===== src/rtl/stage_sequencer_if.sv =====
// stage_sequencer_if: decoder/datapath handshake bundle for the stage sequencer
interface stage_sequencer_if #(
    parameter int CNT_WIDTH = 16
);
    logic push_req;
    logic pop_req;
    logic reg_write_req;
    logic mem_access;
    logic alu_multicycle;
    logic is_halt;
    logic alu_done;
    logic mem_ready;
    logic resume;
    logic [2:0] stage;
    logic pc_write;
    logic reg_write_en;
    logic push_pop_en;
    logic alu_start;
    logic mem_en;
    logic halted;
    logic mem_error;
    logic [CNT_WIDTH-1:0] retired;

    modport master (
        output push_req, pop_req, reg_write_req, mem_access, alu_multicycle, is_halt,
        output alu_done, mem_ready, resume,
        input stage, pc_write, reg_write_en, push_pop_en, alu_start, mem_en, halted,
        input mem_error, retired
    );

    modport slave (
        input push_req, pop_req, reg_write_req, mem_access, alu_multicycle, is_halt,
        input alu_done, mem_ready, resume,
        output stage, pc_write, reg_write_en, push_pop_en, alu_start, mem_en, halted,
        output mem_error, retired
    );
endinterface


===== src/rtl/stage_sequencer.sv =====
// stage_sequencer: multicycle IF/ID/EX/MEM/WB sequencer with stalls, HALT and memory timeout
module stage_sequencer #(
    parameter int MEM_TIMEOUT = 15,
    parameter int CNT_WIDTH = 16
) (
    input logic clk,
    input logic reset,
    stage_sequencer_if.slave bus
);
    typedef enum logic [2:0] {
        S_IF = 3'd0,
        S_ID = 3'd1,
        S_EX = 3'd2,
        S_MEM = 3'd3,
        S_WB = 3'd4,
        S_HALT = 3'd5
    } state_t;

    state_t state, state_n;
    logic rw_q, ma_q, mc_q;
    logic [7:0] tmo;
    logic timeout;
    logic mem_error_q;
    logic [CNT_WIDTH-1:0] retired_q;

    assign bus.stage = state;
    assign bus.mem_error = mem_error_q;
    assign bus.retired = retired_q;

    // next-state: fixed one-cycle stages, EX/MEM stalls, HALT until resume
    always_comb begin
        state_n = state;
        timeout = state == S_MEM && ma_q && !bus.mem_ready && tmo == 8'(MEM_TIMEOUT - 1);
        case (state)
            S_IF: state_n = S_ID;
            S_ID: state_n = bus.is_halt ? S_HALT : S_EX;
            S_EX: state_n = (!mc_q || bus.alu_done) ? S_MEM : S_EX;
            S_MEM: state_n = (!ma_q || bus.mem_ready) ? S_WB : (timeout ? S_HALT : S_MEM);
            S_WB: state_n = S_IF;
            S_HALT: state_n = bus.resume ? S_WB : S_HALT;
            default: state_n = S_IF;
        endcase
    end

    // state register
    always_ff @(posedge clk) begin
        if (reset) state <= S_IF;
        else state <= state_n;
    end

    // decode latches, MEM wait counter, sticky timeout flag and retire counter
    always_ff @(posedge clk) begin
        if (reset) begin
            rw_q <= 1'b0;
            ma_q <= 1'b0;
            mc_q <= 1'b0;
            tmo <= 8'd0;
            mem_error_q <= 1'b0;
            retired_q <= '0;
        end else begin
            if (state == S_ID) begin
                rw_q <= bus.reg_write_req && !bus.is_halt;
                ma_q <= bus.mem_access;
                mc_q <= bus.alu_multicycle;
            end else if (timeout) begin
                rw_q <= 1'b0;
            end
            tmo <= state == S_MEM ? tmo + 8'(!bus.mem_ready) : 8'd0;
            if (timeout) mem_error_q <= 1'b1;
            if (state == S_WB) retired_q <= retired_q + CNT_WIDTH'(1);
        end
    end

    // registered strobes decoded from the upcoming state so each lines up with its stage
    always_ff @(posedge clk) begin
        if (reset) begin
            bus.pc_write <= 1'b0;
            bus.reg_write_en <= 1'b0;
            bus.push_pop_en <= 1'b0;
            bus.alu_start <= 1'b0;
            bus.mem_en <= 1'b0;
            bus.halted <= 1'b0;
        end else begin
            bus.pc_write <= state_n == S_WB;
            bus.reg_write_en <= state_n == S_WB && rw_q;
            bus.push_pop_en <= state == S_ID && !bus.is_halt && (bus.push_req || bus.pop_req);
            bus.alu_start <= state == S_ID && !bus.is_halt && bus.alu_multicycle;
            bus.mem_en <= state_n == S_MEM && ma_q;
            bus.halted <= state_n == S_HALT;
        end
    end
endmodule


===== src/flat_wrapper.sv =====
// flat-port wrapper written by rule: the top's interface ports become plain ports
module stage_sequencer_flat 
#(
    parameter int MEM_TIMEOUT = 15,
    parameter int CNT_WIDTH = 16
)
  (clk, reset, bus_push_req, bus_pop_req, bus_reg_write_req, bus_mem_access, bus_alu_multicycle, bus_is_halt, bus_alu_done, bus_mem_ready, bus_resume, bus_stage, bus_pc_write, bus_reg_write_en, bus_push_pop_en, bus_alu_start, bus_mem_en, bus_halted, bus_mem_error, bus_retired);
  stage_sequencer_if #(.CNT_WIDTH(CNT_WIDTH)) bus_i ();
  input logic clk;
  input logic reset;
  input wire logic [$bits(bus_i.push_req)-1:0] bus_push_req;
  input wire logic [$bits(bus_i.pop_req)-1:0] bus_pop_req;
  input wire logic [$bits(bus_i.reg_write_req)-1:0] bus_reg_write_req;
  input wire logic [$bits(bus_i.mem_access)-1:0] bus_mem_access;
  input wire logic [$bits(bus_i.alu_multicycle)-1:0] bus_alu_multicycle;
  input wire logic [$bits(bus_i.is_halt)-1:0] bus_is_halt;
  input wire logic [$bits(bus_i.alu_done)-1:0] bus_alu_done;
  input wire logic [$bits(bus_i.mem_ready)-1:0] bus_mem_ready;
  input wire logic [$bits(bus_i.resume)-1:0] bus_resume;
  output wire logic [$bits(bus_i.stage)-1:0] bus_stage;
  output wire logic [$bits(bus_i.pc_write)-1:0] bus_pc_write;
  output wire logic [$bits(bus_i.reg_write_en)-1:0] bus_reg_write_en;
  output wire logic [$bits(bus_i.push_pop_en)-1:0] bus_push_pop_en;
  output wire logic [$bits(bus_i.alu_start)-1:0] bus_alu_start;
  output wire logic [$bits(bus_i.mem_en)-1:0] bus_mem_en;
  output wire logic [$bits(bus_i.halted)-1:0] bus_halted;
  output wire logic [$bits(bus_i.mem_error)-1:0] bus_mem_error;
  output wire logic [$bits(bus_i.retired)-1:0] bus_retired;
  assign bus_i.push_req = bus_push_req;
  assign bus_i.pop_req = bus_pop_req;
  assign bus_i.reg_write_req = bus_reg_write_req;
  assign bus_i.mem_access = bus_mem_access;
  assign bus_i.alu_multicycle = bus_alu_multicycle;
  assign bus_i.is_halt = bus_is_halt;
  assign bus_i.alu_done = bus_alu_done;
  assign bus_i.mem_ready = bus_mem_ready;
  assign bus_i.resume = bus_resume;
  assign bus_stage = bus_i.stage;
  assign bus_pc_write = bus_i.pc_write;
  assign bus_reg_write_en = bus_i.reg_write_en;
  assign bus_push_pop_en = bus_i.push_pop_en;
  assign bus_alu_start = bus_i.alu_start;
  assign bus_mem_en = bus_i.mem_en;
  assign bus_halted = bus_i.halted;
  assign bus_mem_error = bus_i.mem_error;
  assign bus_retired = bus_i.retired;
  stage_sequencer #(.MEM_TIMEOUT(MEM_TIMEOUT), .CNT_WIDTH(CNT_WIDTH)) u_core (.clk(clk), .reset(reset), .bus(bus_i));
endmodule

===== config.mk =====
export PLATFORM = asap7
export DESIGN_NAME = stage_sequencer_flat
export DESIGN_NICKNAME = d
export VERILOG_FILES = /design/src/rtl/stage_sequencer_if.sv /design/src/rtl/stage_sequencer.sv /design/src/flat_wrapper.sv
export SDC_FILE = /design/constraint.sdc
export NUM_CORES = 1
export LEC_CHECK = 0
export ABC_CLOCK_PERIOD_IN_PS = 310
export CAP_MARGIN = 20
export CORE_MARGIN = 1
export CORE_UTILIZATION = 62
export CORNER = TC
export CTS_BUF_LIST = BUFx4_ASAP7_75t_R BUFx8_ASAP7_75t_R BUFx16f_ASAP7_75t_R
export DETAILED_ROUTE_END_ITERATION = 8
export DONT_BUFFER_PORTS = 1
export GPL_TIMING_DRIVEN = 0
export PLACE_DENSITY = 0.84
export SLEW_MARGIN = 10
export SYNTH_ARGS = -nofsm -noshare
export SYNTH_HDL_FRONTEND = slang
export SYNTH_SLANG_ARGS = --single-unit

===== constraint.sdc =====
# times in ps, capacitances in fF
create_clock -name clk -period 310 [get_ports clk]
set_input_delay 46.5 -clock clk [delete_from_list [all_inputs] [get_ports clk]]
set_output_delay 46.5 -clock clk [all_outputs]
set_load 2 [all_outputs]

Word-level counts from Yosys, hierarchy flattened
Cells that the tools add are included.
{ "op_classes": {"n_eq_ne": 9, "n_bitwise": 1, "reduce_logical": 19, "n_addsub": 2, "mux": 8} }
{ "op_table": {"columns": ["op", "n"], "rows": [
  ["$add A16 B1 Y16 const B", 1],
  ["$pmux W3 S5", 1],
  ["$eq A3 B3 Y1 const B", 4],
  ["$eq A3 B2 Y1 const B", 3],
  ["$logic_and A1 B1 Y1", 9],
  ["$mux W3", 3],
  ["$add A8 B1 Y8", 1],
  ["$eq A8 B4 Y1 const B", 1],
  ["$logic_not A1 Y1", 4],
  ["$mux W1", 4],
  ["$eq A3 B1 Y1 const B", 1],
  ["$logic_not A3 Y1", 1],
  ["$logic_or A1 B1 Y1", 3],
  ["$reduce_bool A2 Y1", 1],
  ["$reduce_or A2 Y1", 1],
  ["$not A1 Y1", 1]
]} }
{ "word_totals": {"out_inout_bits": 26, "ff_bits": 37, "elab_cells": 52, "inputBits": 11} }

Logic depth before layout (Yosys ltp)
Gate-level depths: netlist (run 1).
{ "logic_depth": {"depth_word": 9, "mapped_depth": 7, "mapped_depth_nobuf": 5} }

Worst setup path before layout (run 1)
OpenSTA, ideal clock, no wires.
{ "synth_path": {"path_type": "register -> register", "startpoint": "reg u_core.retired_q[1], in the netlist u_core.bus.retired[1]", "endpoint": "reg u_core.retired_q[9], in the netlist u_core.bus.retired[9]", "path_slack_ps": 36.1, "n_path_buf": 1, "path_stages_with_launch": 7, "t_arrival_ps": 253.6, "setup_time_ps": 20.3, "synth_period_minus_slack_ps": 273.9, "cell_sequence": "DFFHQNx1 -> OR3x1 -> OR4x1 -> BUFx6f -> OR5x1 -> NAND2x1 -> AND3x2"} }
{ "synth_via": {"elab_chain_len": 1} }
{ "synth_rtl": {"columns": ["item", "line", "rtl"], "rows": [
  ["start, declared", "stage_sequencer.sv:24", "logic [CNT_WIDTH-1:0] retired_q;"],
  ["start signal, assigned", "stage_sequencer.sv:70", "if (state == S_WB) retired_q <= retired_q + CNT_WIDTH'(1);"],
  ["$add A16 B1 Y16", "stage_sequencer.sv:70", null]
]} }
Every way passes these cells.
A chain may end at the register's enable or synchronous reset.

Worst setup path after layout (run 1)
{ "layout_path": {"startpoint": "reg u_core.retired_q[2], in the netlist u_core.bus.retired[2]", "endpoint": "reg u_core.retired_q[9], in the netlist u_core.bus.retired[9]"} }
Same word-level chain as after synthesis.

==> results of run 1 <==
==> worst reg2reg max path: cells and delay by family, from the launching register on <==
family / cells / stage delay [ps]
buffers and inverters: 1 / 31
DFF: 1 / 63
and+or+nand+nor: 5 / 184
==> cells by family (layout without fill, tap and decap cells) <==
logic type	count (synthesis)	after routing	share of synthesized area, %
simple gates	88	88	32.9
buf+inv	39	49	8.54
flops	37	37	43.6
compound gates	18	18	9.13
xor+xnor	9	9	5.89
==> state kept, by name, summed over array words and instances, names as in the netlist <==
name and count:
u_core.bus.stage 3, u_core.tmo 8, u_core.bus.reg_write_en 1, u_core.rw_q 1, u_core.mc_q 1, u_core.bus.alu_start 1, u_core.bus.mem_error 1, u_core.bus.push_pop_en 1
u_core.bus.halted 1, u_core.bus.mem_en 1, u_core.bus.pc_write 1, u_core.bus.retired 16, u_core.ma_q 1
==> power groups by stage <==
stage          Sequential [W]  Combinational (W)  Clock (W)
4_1_cts              0.000153          0.0000365  0.0000985
3_5_place_dp         0.000159          0.0000362          0
3_3_place_gp         0.000159          0.0000359          0
6_report             0.000153          0.0000366  0.0000978
2_1_floorplan        0.000158          0.0000330          0
5_1_grt              0.000153          0.0000383   0.000102
==> final timing paths <==
kind,cells past startpoint,to
worst max-delay path,6,u_core.bus.retired[9]
worst min-delay path,1,u_core.bus.push_pop_en
worst max register to register,6,u_core.bus.retired[9]
worst min register to register,1,u_core.bus.mem_error
==> through the flow <==
step / cell area, um2 / worst slack, ps / total power, W / hold WS, ps / utilization, %
CTS: 27.1 / 22.9 / 0.000288 / 0.215 / 69.6
detailed placement: 26.1 / 20.7 / 0.000195 / 48.8 / 67.1
global route: 27.2 / 14.0 / 0.000294 / 2.54 / 69.8
floorplan: 24.8 / 36.1 / 0.000191 / 48.4 / -
global placement: 26.1 / 23.9 / 0.000195 / 48.6 / 67.1
finish: 27.2 / 20.0 / 0.000287 / 4.72 / 69.8
==> layer usage <==
layer | up-vias | track usage, % | part of all wire (%)
M2 | 845 | 15.4 | 36
M4 | 25 | 3.66 | 12
M1 | 644 | - | -
M6 | 0 | 0 | 0
M5 | 0 | 2.82 | 4.7
M3 | 105 | 15.3 | 48
M7 | - | 0 | 0
==> cells in the final DEF, fill, tap and decap left out, drive strengths merged <==
cell / synthesis / routed
OA211: 3 / 3
OAI21: 6 / 6
DFFHQN: 37 / 37
NOR3: 1 / 1
AND4: 1 / 1
NOR2: 9 / 9
OR5: 6 / 6
OR2: 6 / 6
AO32: 1 / 1
AO221: 1 / 1
AOI221: 1 / 1
OA21: 1 / 1
AO21: 2 / 2
OA221: 1 / 1
AOI21: 2 / 2
OR4: 6 / 6
AND2: 11 / 11
INV: 31 / 32
AND3: 19 / 19
XNOR2: 7 / 7
OR3: 13 / 13
XOR2: 2 / 2
BUF: 8 / 17
NAND2: 16 / 16
==> cell type report <==
cell class              count  share of cell area [%]
clock buffers               7                    3.17
plain buffers               8                    2.74
repair buffers              2                   0.537
flip-flops and latches     37                    39.7
inverters                  31                    5.05
clock inverters             1                   0.215
multi-input cells         115                    43.6
well taps                  46                    4.94
==> impl_metrics.prom, run 1 <==
# TYPE chip_impl_metric gauge
chip_impl_metric{name="place_hpwl",unit="um"} 306
chip_impl_info{name="yosysMostFrequentCell",value="DFFHQNx1_ASAP7_75t_R"} 1
chip_impl_metric{name="clock_skews",unit="ps"} 3.36
chip_impl_info{name="grt_setup_unrepaired",value="false"} 1
chip_impl_metric{name="grt_pass1_vias",unit=""} 1551
chip_impl_metric{name="worst_skew_pair.late_latency",unit="ps"} 55
chip_impl_metric{name="wl_m2",unit="um"} 145
chip_impl_metric{name="yosys_register_bits",unit=""} 37
chip_impl_info{name="cts_tree",value="built"} 1
chip_impl_info{name="r2r-start",value="u_core.bus.retired[2]"} 1
chip_impl_metric{name="fillCellCount",unit=""} 191
chip_impl_metric{name="p_switching",unit="W"} 0.0000723
chip_impl_metric{name="layoutNonFillerInstCount",unit=""} 247
chip_impl_metric{name="port_buffers",unit=""} 0
chip_impl_metric{name="dr_wl_m4",unit="um"} 47
chip_impl_metric{name="share_of_flip_flops_with_an_asynchronous_set_or_reset",unit="%"} 0
chip_impl_info{name="synth_common_cells",value="DFFHQNx1_ASAP7_75t_R, INVx1_ASAP7_75t_R, AND3x1_ASAP7_75t_R"} 1
chip_impl_info{name="crit_path_end_kind",value="flop"} 1
chip_impl_metric{name="vias",unit=""} 1619
chip_impl_metric{name="placeableCoreArea",unit="um2"} 38.9
chip_impl_metric{name="critical_path_required",unit="ps"} 353
chip_impl_metric{name="routed_wire_length_per_instance",unit="um"} 1.65
chip_impl_metric{name="cts-root-to-sink-buffers",unit=""} 2
chip_impl_metric{name="crit_path_max_fanout",unit=""} 10
chip_impl_info{name="timing.critical_path.max_delay_family",value="simple AND/OR/NAND/NOR gates"} 1
chip_impl_metric{name="worst_slew_pin_slew",unit="ps"} 75.3
chip_impl_metric{name="synthDistinctLibCells",unit=""} 30
chip_impl_metric{name="global_route.usage.total",unit="%"} 7.61
chip_impl_metric{name="fmax",unit="GHz"} 3.45
chip_impl_info{name="cts_root_buffer",value="BUFx4_ASAP7_75t_R"} 1
chip_impl_metric{name="power_frac_seq",unit="%"} 53.2
chip_impl_metric{name="first_pass_grt_wire_length",unit="um"} 669
chip_impl_metric{name="cap_viol_max_count",unit=""} 0
chip_impl_metric{name="number_of_diodes_added_for_antenna_fixing",unit=""} 0
chip_impl_metric{name="fin_crit",unit="ps"} 290
chip_impl_metric{name="cts.hold.buffers_added",unit=""} 1
chip_impl_metric{name="final_hold_viol_count",unit=""} 0
chip_impl_metric{name="leakage",unit="nW"} 23.7
chip_impl_metric{name="die_w",unit="um"} 8.32
chip_impl_metric{name="final_antenna_net_count",unit=""} 0
chip_impl_info{name="result_of_the_run",value="finished, final reports clean"} 1
chip_impl_metric{name="htree_num_levels",unit=""} 2
chip_impl_info{name="timing.critical_path.from",value="u_core.bus.retired[2]"} 1
chip_impl_metric{name="place_congestion",unit=""} 0.498
chip_impl_metric{name="setup_violations",unit=""} 0
chip_impl_metric{name="intPower",unit="W"} 0.000215
chip_impl_metric{name="top_ports",unit=""} 37
chip_impl_metric{name="drt_iter0_markers",unit=""} 27
chip_impl_metric{name="drt_first_pass_iters",unit=""} 3
chip_impl_metric{name="final_routed_wirelength_across_all_metal_layers",unit="um"} 408
chip_impl_metric{name="share_clk_of_total_power",unit="%"} 34.0
chip_impl_info{name="worstHoldPathType",value="input port to flop"} 1
chip_impl_metric{name="critPathMaxStageDelay",unit="ps"} 63
chip_impl_metric{name="clock_sinks",unit=""} 37
chip_impl_metric{name="maximum_number_of_pins_on_one_net_before_global_route_repair",unit=""} 12
chip_impl_metric{name="place_inst",unit=""} 237
chip_impl_metric{name="cp.arrival",unit="ps"} 334
chip_impl_metric{name="design.die.area",unit="um2"} 69.2
chip_impl_metric{name="power_density",unit="nW/um2"} 10600
chip_impl_metric{name="synth_top_area_share",unit="%"} 43.6
chip_impl_info{name="critical-path-slowest-cell",value="DFFHQNx1_ASAP7_75t_R"} 1
chip_impl_metric{name="min_period_over_period",unit="%"} 93.6
chip_impl_metric{name="die_y",unit="um"} 8.32
chip_impl_info{name="synthDominantAreaCellType",value="DFFHQNx1_ASAP7_75t_R"} 1
chip_impl_metric{name="cts_setup_buffers",unit=""} 0
chip_impl_metric{name="slew-limit-headroom",unit="%"} 76.5
chip_impl_metric{name="power_switching_share",unit="%"} 25.2
chip_impl_metric{name="critPathBufInv",unit=""} 1
chip_impl_metric{name="comb_power_share",unit="%"} 12.7
chip_impl_metric{name="syn-instance-count",unit=""} 191
chip_impl_metric{name="setup.reg_to_reg.worst_slack",unit="ps"} 20
chip_impl_info{name="timing.setup.critical_path_class",value="flop to flop"} 1
chip_impl_metric{name="mappedNetlistArea",unit="um2"} 24.8
chip_impl_metric{name="max_vdd_drop",unit="V"} 0.00319
chip_impl_info{name="crit_path_cell_trace",value="OR3x1, OR4x1, BUFx6f, OR5x1, NAND2x1, AND3x2"} 1
chip_impl_metric{name="vias_per_cell",unit=""} 6.55
chip_impl_info{name="yosys_most_used_dff",value="DFFHQNx1_ASAP7_75t_R"} 1
chip_impl_metric{name="yosysWarnings",unit=""} 1
chip_impl_metric{name="cts-resized-gates",unit=""} 0
chip_impl_metric{name="start_util",unit="%"} 63.6
chip_impl_metric{name="floorplan.rows",unit=""} 23
chip_impl_metric{name="synthesized_netlist_net_count",unit=""} 202
chip_impl_metric{name="drc_errors",unit=""} 0
chip_impl_metric{name="multi_input_area",unit="um2"} 11.9
chip_impl_metric{name="synth_seq_area_share",unit="%"} 43.6
chip_impl_metric{name="detailroute.wirelength.m3",unit="um"} 195
chip_impl_metric{name="cts_buffers",unit=""} 5
chip_impl_metric{name="cts.clk_slew.worst_paths",unit="ps"} 23
chip_impl_metric{name="sequential_cell_area",unit="um2"} 10.8
chip_impl_metric{name="layout-area-overhead-vs-synth",unit="%"} 9.72
chip_impl_metric{name="num-nets-final",unit=""} 211
chip_impl_metric{name="max_slew_violation_total_from_the_final_report",unit=""} 0
chip_impl_metric{name="fin_setup_tns",unit="ps"} 0
chip_impl_info{name="post_synth_main_area_contributors",value="DFFHQNx1_ASAP7_75t_R, AND3x1_ASAP7_75t_R, INVx1_ASAP7_75t_R, NAND2x1_ASAP7_75t_R, OR3x1_ASAP7_75t_R"} 1
chip_impl_metric{name="grt_overflow_total",unit=""} 0
chip_impl_metric{name="avgSynthCellArea",unit="um2"} 0.130
chip_impl_metric{name="layout-drive-gt1-share",unit="%"} 25.9
chip_impl_info{name="critical_path.startpoint_type",value="flop"} 1
chip_impl_info{name="min-delay-start",value="bus_pop_req"} 1
No activity file was read; power rests on OpenSTA's default activity.
==> run 2, diff against run 1 <==
Settings changed: ABC_CLOCK_PERIOD_IN_PS 310 to 230, CORE_UTILIZATION 62 to 56, PLACE_DENSITY 0.84 to 0.81.
Clock period 310 ps to 230 ps, I/O delays scaled along.
==> impl_metrics.prom, run 2 (same netlist as run 1, synthesis figures left out) <==
# TYPE chip_impl_metric gauge
chip_impl_metric{name="critical_path_required",unit="ps"} 274
chip_impl_metric{name="final_antenna_net_count",unit=""} 0
chip_impl_info{name="violated_checks",value="setup timing"} 1
chip_impl_info{name="result_of_the_run",value="complete, but fails checks"} 1
chip_impl_metric{name="drt_iter0_markers",unit=""} 10
chip_impl_metric{name="top_ports",unit=""} 37
chip_impl_info{name="worstHoldPathType",value="input port to flop"} 1
chip_impl_metric{name="place_ws",unit="ps"} -56.6
chip_impl_info{name="cts_tree",value="built"} 1
chip_impl_metric{name="total_power",unit="W"} 0.000397
chip_impl_metric{name="die_w",unit="um"} 8.65
chip_impl_metric{name="power_switching_share",unit="%"} 25.2
chip_impl_metric{name="m4_usage",unit="%"} 2.94
chip_impl_metric{name="p_switching",unit="W"} 0.000100
chip_impl_metric{name="layout-drive-gt1-share",unit="%"} 38.5
chip_impl_metric{name="setup_violations",unit=""} 28
chip_impl_metric{name="worst_skew_pair.late_latency",unit="ps"} 56
chip_impl_metric{name="crit_path_max_fanout",unit=""} 5
chip_impl_metric{name="place_inst",unit=""} 239
chip_impl_metric{name="min_period_over_period",unit="%"} 116
chip_impl_info{name="min-delay-start",value="bus_is_halt"} 1
chip_impl_metric{name="vias",unit=""} 1793
chip_impl_metric{name="global_route.usage.total",unit="%"} 7.39
chip_impl_metric{name="placeableCoreArea",unit="um2"} 42.7
chip_impl_info{name="r2r-start",value="u_core.bus.retired[2]"} 1
chip_impl_metric{name="cts-root-to-sink-buffers",unit=""} 2
chip_impl_metric{name="place_hpwl",unit="um"} 308
chip_impl_metric{name="first_pass_grt_wire_length",unit="um"} 709
chip_impl_metric{name="grt_pass1_vias",unit=""} 1593
chip_impl_metric{name="layout-area-overhead-vs-synth",unit="%"} 23.0
chip_impl_metric{name="power_frac_seq",unit="%"} 51.9
chip_impl_metric{name="die_y",unit="um"} 8.65
chip_impl_metric{name="finalWorstSetupSlack",unit="ps"} -36.0
chip_impl_metric{name="worst_slew_pin_slew",unit="ps"} 73.3
chip_impl_metric{name="routed_wire_length_per_instance",unit="um"} 1.60
chip_impl_metric{name="final_hold_viol_count",unit=""} 0
chip_impl_metric{name="leakage",unit="nW"} 30.4
chip_impl_metric{name="design.die.area",unit="um2"} 74.8
chip_impl_metric{name="fmax",unit="GHz"} 3.76
chip_impl_metric{name="drc_errors",unit=""} 0
chip_impl_metric{name="placed_cell_area",unit="um2"} 26.2
chip_impl_metric{name="cts.clk_slew.worst_paths",unit="ps"} 21
chip_impl_info{name="timing.critical_path.max_delay_family",value="simple AND/OR/NAND/NOR gates"} 1
chip_impl_metric{name="comb_power_share",unit="%"} 17.6
chip_impl_metric{name="fin_crit",unit="ps"} 266
chip_impl_metric{name="vias_per_cell",unit=""} 6.36
chip_impl_metric{name="final_routed_wirelength_across_all_metal_layers",unit="um"} 450
chip_impl_metric{name="cp.arrival",unit="ps"} 310
chip_impl_metric{name="share_clk_of_total_power",unit="%"} 30.5
chip_impl_info{name="timing.critical_path.from",value="u_core.bus.retired[2]"} 1
chip_impl_info{name="grt_setup_unrepaired",value="true"} 1
chip_impl_metric{name="num-nets-final",unit=""} 245
chip_impl_metric{name="largest_register_ff_count",unit=""} 16
chip_impl_metric{name="maximum_number_of_pins_on_one_net_before_global_route_repair",unit=""} 11
chip_impl_info{name="globalRoute.busiestLayer",value="M3"} 1
chip_impl_info{name="layout.cells.most_common",value="DFFHQNx1_ASAP7_75t_R"} 1
chip_impl_metric{name="layoutNonFillerInstCount",unit=""} 282
chip_impl_info{name="critical-path-slowest-cell",value="DFFHQNx1_ASAP7_75t_R"} 1
chip_impl_metric{name="cap_viol_max_count",unit=""} 0
chip_impl_metric{name="critPathBufInv",unit=""} 1
chip_impl_metric{name="place_congestion",unit=""} 0.498
chip_impl_metric{name="clock_sinks",unit=""} 37
chip_impl_metric{name="intPower",unit="W"} 0.000296
chip_impl_metric{name="worst_slack_on_hold_paths",unit="ps"} 6.35
chip_impl_metric{name="drt_first_pass_iters",unit=""} 3
chip_impl_metric{name="setup.reg_to_reg.worst_slack",unit="ps"} -36
chip_impl_metric{name="clock_skews",unit="ps"} 3.44
chip_impl_info{name="crit_path_end_kind",value="flop"} 1
chip_impl_info{name="crit_path_cell_trace",value="OR3x1, OR4x1, BUFx6f, OR5x1, NAND2x1, AND3x2"} 1
chip_impl_metric{name="fillCellCount",unit=""} 206
chip_impl_metric{name="globalRoutem2Util",unit="%"} 14.7
chip_impl_metric{name="timing.hold.worst_path_depth",unit=""} 3
chip_impl_info{name="critical_path.startpoint_type",value="flop"} 1
chip_impl_metric{name="floorplan.rows",unit=""} 24
chip_impl_metric{name="htree_num_levels",unit=""} 2
chip_impl_metric{name="start_util",unit="%"} 58.0
chip_impl_metric{name="cp.depth",unit=""} 6
chip_impl_metric{name="max_slew_violation_total_from_the_final_report",unit=""} 0
chip_impl_metric{name="finalInstanceArea",unit="um2"} 30.5
chip_impl_metric{name="cts_buffers",unit=""} 5
chip_impl_metric{name="port_buffers",unit=""} 0
chip_impl_info{name="cts_root_buffer",value="BUFx4_ASAP7_75t_R"} 1
chip_impl_metric{name="number_of_diodes_added_for_antenna_fixing",unit=""} 0
chip_impl_metric{name="power_density",unit="nW/um2"} 13000
chip_impl_metric{name="slew-limit-headroom",unit="%"} 77.1
chip_impl_metric{name="worst-r2r-cell-count",unit=""} 6
chip_impl_metric{name="grt_overflow_total",unit=""} 0
chip_impl_metric{name="max_vdd_drop",unit="V"} 0.00247
chip_impl_info{name="mostFrequentLayoutCells",value="DFFHQNx1_ASAP7_75t_R, BUFx3_ASAP7_75t_R, INVx1_ASAP7_75t_R"} 1
chip_impl_metric{name="critPathMaxStageDelay",unit="ps"} 57
chip_impl_info{name="timing.setup.critical_path_class",value="flop to flop"} 1
chip_impl_metric{name="use_m3",unit="%"} 14.8
==> run 2: metal layers <==
| layer | wire, um | up-vias |
|---|---|---|
| M1 | - | 711 |
| M2 | 165 | 948 |
| M3 | 217 | 100 |
| M4 | 37 | 34 |
| M5 | 29 | 0 |
| M6 | 0 | 0 |
| M7 | 0 | - |
==> run 2: what timing repair did <==
item / CTS / global route
setup buffers: 21 / 9
endpoints found under the setup margin: 19 / 28
cloned: 1 / 0
gates resized for setup: 11 / 10
endpoints found under the hold margin: 5 / 1
pin swaps: 12 / 12
hold buffers: 6 / 1
==> run 2: layout make-up <==
cell class	count	area [um2]	share of cell area, %
flip-flops and latches	37	10.8	35.5
well taps	48	1.40	4.60
inverters	31	1.47	4.83
multi-input cells	115	12.0	39.3
plain buffers	8	0.758	2.49
repair buffers	36	3.25	10.7
clock buffers	7	0.787	2.58
==> run 2: per-stage QoR <==
stage,util (%),setup TNS (ps)
5_1_grt,71.3,-749
3_3_place_gp,61.3,-499
4_1_cts,69.2,-370
6_report,71.3,-542
2_1_floorplan,-,-300
3_5_place_dp,61.3,-539
==> run 2: power by group through the flow <==
stage	registers (W)	logic [W]	clock network (W)
after floorplan	0.000214	0.0000443	0
after global placement	0.000214	0.0000478	0
after global routing	0.000206	0.0000721	0.000128
final	0.000206	0.0000699	0.000121
after CTS	0.000206	0.0000554	0.000121
after detailed placement	0.000214	0.0000484	0
==> run 2: final timing paths <==
kind,to
setup / recovery,u_core.bus.retired[9]
hold / removal,u_core.bus.alu_start
setup reg to reg,u_core.bus.retired[9]
hold reg to reg,u_core.bus.mem_error
==> run 2: worst min-delay path: stages <==
cell                delay [ps]
NOR2x1_ASAP7_75t_R           8
AND3x1_ASAP7_75t_R          17
BUFx3_ASAP7_75t_R           16
==> run 3, diff against run 2 <==
Settings changed: ABC_AREA set to 1.
==> impl_metrics.prom, run 3 <==
# TYPE chip_impl_metric gauge
chip_impl_metric{name="slew-limit-headroom",unit="%"} 78.8
chip_impl_metric{name="synth-xor-area-share",unit="%"} 0
chip_impl_metric{name="total_power",unit="W"} 0.000431
chip_impl_metric{name="cts_buffers",unit=""} 5
chip_impl_metric{name="layoutNonFillerInstCount",unit=""} 291
chip_impl_metric{name="drt_iter0_markers",unit=""} 8
chip_impl_metric{name="final_routed_wirelength_across_all_metal_layers",unit="um"} 447
chip_impl_info{name="critical_path.startpoint_type",value="flop"} 1
chip_impl_info{name="grt_setup_unrepaired",value="true"} 1
chip_impl_metric{name="max_slew_violation_total_from_the_final_report",unit=""} 0
chip_impl_metric{name="dr_wl_m4",unit="um"} 49
chip_impl_metric{name="yosysWarnings",unit=""} 1
chip_impl_metric{name="floorplan.rows",unit=""} 24
chip_impl_metric{name="design.die.area",unit="um2"} 76.0
chip_impl_metric{name="power_density",unit="nW/um2"} 14000
chip_impl_metric{name="share_of_flip_flops_with_an_asynchronous_set_or_reset",unit="%"} 0
chip_impl_metric{name="cts-root-to-sink-buffers",unit=""} 2
chip_impl_info{name="critical-path-slowest-cell",value="DFFHQNx2_ASAP7_75t_R"} 1
chip_impl_metric{name="place_inst",unit=""} 252
chip_impl_metric{name="max_vdd_drop",unit="V"} 0.00337
chip_impl_info{name="result_of_the_run",value="complete, but fails checks"} 1
chip_impl_metric{name="syn-instance-count",unit=""} 204
chip_impl_metric{name="first_pass_grt_wire_length",unit="um"} 747
chip_impl_metric{name="layout-area-overhead-vs-synth",unit="%"} 22.1
chip_impl_metric{name="min_period_over_period",unit="%"} 105
chip_impl_metric{name="drc_errors",unit=""} 0
chip_impl_metric{name="avgSynthCellArea",unit="um2"} 0.124
chip_impl_metric{name="vias",unit=""} 1721
chip_impl_metric{name="fin_crit",unit="ps"} 242
chip_impl_metric{name="drt_first_pass_iters",unit=""} 2
chip_impl_metric{name="leakage",unit="nW"} 28.7
chip_impl_metric{name="synthesized_netlist_net_count",unit=""} 215
chip_impl_info{name="synth_common_cells",value="INVx1_ASAP7_75t_R, DFFHQNx1_ASAP7_75t_R, AND3x1_ASAP7_75t_R, NAND2x1_ASAP7_75t_R, NOR2x1_ASAP7_75t_R"} 1
chip_impl_metric{name="vias_per_cell",unit=""} 5.91
chip_impl_metric{name="grt_overflow_total",unit=""} 0
chip_impl_metric{name="cap_viol_max_count",unit=""} 0
chip_impl_metric{name="setup_violations",unit=""} 11
chip_impl_metric{name="critical_path_required",unit="ps"} 272
chip_impl_metric{name="synthDistinctLibCells",unit=""} 24
chip_impl_metric{name="number_of_diodes_added_for_antenna_fixing",unit=""} 0
chip_impl_metric{name="final_antenna_net_count",unit=""} 0
chip_impl_info{name="cts_tree",value="built"} 1
chip_impl_metric{name="start_util",unit="%"} 58.7
chip_impl_metric{name="clock_sinks",unit=""} 37
chip_impl_metric{name="cp.arrival",unit="ps"} 285
chip_impl_info{name="timing.setup.critical_path_class",value="flop to flop"} 1
chip_impl_info{name="crit_path_cell_trace",value="INVx4, NAND3x2, NOR2x2, BUFx3, AND2x2, INVx1, OR3x1, AOI211x1"} 1
chip_impl_metric{name="largest_register_ff_count",unit=""} 16
chip_impl_metric{name="detailroute.wirelength.m3",unit="um"} 221
chip_impl_metric{name="wl_m2",unit="um"} 151
chip_impl_metric{name="synth_seq_area_share",unit="%"} 42.7
chip_impl_info{name="layout.cells.most_common",value="INVx1_ASAP7_75t_R"} 1
chip_impl_metric{name="global_route.usage.total",unit="%"} 7.63
chip_impl_metric{name="mappedNetlistArea",unit="um2"} 25.3
chip_impl_metric{name="die_w",unit="um"} 8.72
chip_impl_info{name="yosysMostFrequentCell",value="INVx1_ASAP7_75t_R"} 1
chip_impl_metric{name="crit_path_max_fanout",unit=""} 4
chip_impl_metric{name="synth_simple_gate_area_share",unit="%"} 32.2
chip_impl_metric{name="top_ports",unit=""} 37
chip_impl_metric{name="placeableCoreArea",unit="um2"} 43.0
chip_impl_metric{name="synth-adder-area-share",unit="%"} 0
chip_impl_metric{name="maximum_number_of_pins_on_one_net_before_global_route_repair",unit=""} 11
chip_impl_metric{name="num-nets-final",unit=""} 253
chip_impl_metric{name="place_congestion",unit=""} 0.520
chip_impl_info{name="crit_path_end_kind",value="flop"} 1
chip_impl_metric{name="clock_skews",unit="ps"} 3.22
chip_impl_metric{name="final_hold_viol_count",unit=""} 0
chip_impl_metric{name="grt_pass1_vias",unit=""} 1744
chip_impl_info{name="worstHoldPathType",value="input port to flop"} 1
chip_impl_info{name="synthDominantAreaCellType",value="DFFHQNx1_ASAP7_75t_R"} 1
chip_impl_metric{name="synth_top_area_share",unit="%"} 42.7
chip_impl_metric{name="critPathMaxStageDelay",unit="ps"} 69
chip_impl_metric{name="htree_num_levels",unit=""} 2
chip_impl_metric{name="place_hpwl",unit="um"} 331
chip_impl_metric{name="fmax",unit="GHz"} 4.13
chip_impl_metric{name="port_buffers",unit=""} 0
chip_impl_metric{name="layout-drive-gt1-share",unit="%"} 38.3
chip_impl_metric{name="final_standard_cell_utilization_of_the_core",unit="%"} 71.6
chip_impl_info{name="largest_family_of_logic_cells_by_synthesized_area",value="simple AND/OR/NAND/NOR gates"} 1
chip_impl_metric{name="finalWorstSetupSlack",unit="ps"} -12.4
chip_impl_info{name="cts_root_buffer",value="BUFx4_ASAP7_75t_R"} 1
chip_impl_info{name="violated_checks",value="setup timing"} 1
chip_impl_metric{name="cts.clk_slew.worst_paths",unit="ps"} 20
chip_impl_metric{name="yosys_register_bits",unit=""} 37
chip_impl_metric{name="synth-compound-area-share",unit="%"} 15.4
chip_impl_info{name="mostFrequentLayoutCells",value="INVx1_ASAP7_75t_R, DFFHQNx1_ASAP7_75t_R, BUFx3_ASAP7_75t_R"} 1
chip_impl_metric{name="worst_skew_pair.late_latency",unit="ps"} 55
chip_impl_info{name="yosys_most_used_dff",value="DFFHQNx1_ASAP7_75t_R"} 1
chip_impl_metric{name="worst_slew_pin_slew",unit="ps"} 68.0
chip_impl_info{name="post_synth_main_area_contributors",value="DFFHQNx1_ASAP7_75t_R, INVx1_ASAP7_75t_R, AND3x1_ASAP7_75t_R, NAND2x1_ASAP7_75t_R, NOR2x1_ASAP7_75t_R"} 1
chip_impl_metric{name="routed_wire_length_per_instance",unit="um"} 1.54
chip_impl_metric{name="worst_slack_on_hold_paths",unit="ps"} 3.54
chip_impl_metric{name="die_y",unit="um"} 8.72
==> run 3: layout make-up <==
type | instances | area (um2)
flip-flops and latches | 37 | 10.8
repair buffers | 31 | 2.58
inverters | 49 | 2.35
fillers | 210 | 12.2
well taps | 48 | 1.40
multi-input cells | 115 | 12.6
plain buffers | 3 | 0.219
clock buffers | 8 | 0.816
==> run 3: path summary, 6_finish.rpt <==
path	startpoint	end	slack, ps	cells past startpoint
worst max-delay path	u_core.bus.stage[2]	u_core.bus.retired[7]	-12	8
worst min-delay path	bus_reg_write_req	u_core.rw_q	4	2
worst min register to register	u_core.bus.mem_error	u_core.bus.mem_error	56	1
worst max register to register	u_core.bus.stage[2]	u_core.bus.retired[7]	-12	8
==> run 3: per-layer routing <==
layer | global-route usage, % | up-vias | share of wire [%]
M7 | 0 | - | 0
M6 | 0 | 0 | 0
M5 | 3.59 | 0 | 5.6
M4 | 3.75 | 24 | 11
M3 | 15.6 | 97 | 49
M2 | 14.2 | 894 | 34
M1 | - | 706 | -
==> run 3: power breakdown <==
part	total [W]	internal [W]	switching [W]
registers	0.000222	0.000210	0.0000117
clock network	0.000121	0.0000622	0.0000591
logic	0.0000873	0.0000362	0.0000511
total	0.000431	0.000309	0.000122
==> run 3: critical path: cells and delay by family (launching register included) <==
| family | cells | cell delay [ps] |
|---|---|---|
| compound gates | 1 | 16 |
| buf+inv | 3 | 52 |
| flops | 1 | 69 |
| simple gates | 4 | 91 |
==> run 3: cells by family after synthesis <==
family	count (synthesis)
and+or+nand+nor	80
buffers and inverters	52
AOI/OAI and AO/OA	35
DFF	37
==> run 3: per-stage QoR <==
step | area [um2] | worst slack [ps] | TNS (ps)
floorplan | 25.5 | -17.4 | -82.5
global placement | 26.9 | -30.8 | -253
detailed placement | 26.9 | -36.6 | -345
CTS | 29.9 | -16.9 | -102
global route | 30.8 | -20.5 | -171
finish | 30.8 | -12.4 | -50.1
==> run 3: what timing repair did <==
action,in CTS,in global routing
setup buffers,15,8
setup endpoints to repair,21,24
gates cloned,0,0
resized for setup,8,8
endpoints found under the hold margin,7,1
pin swaps,15,11
hold buffers,8,1
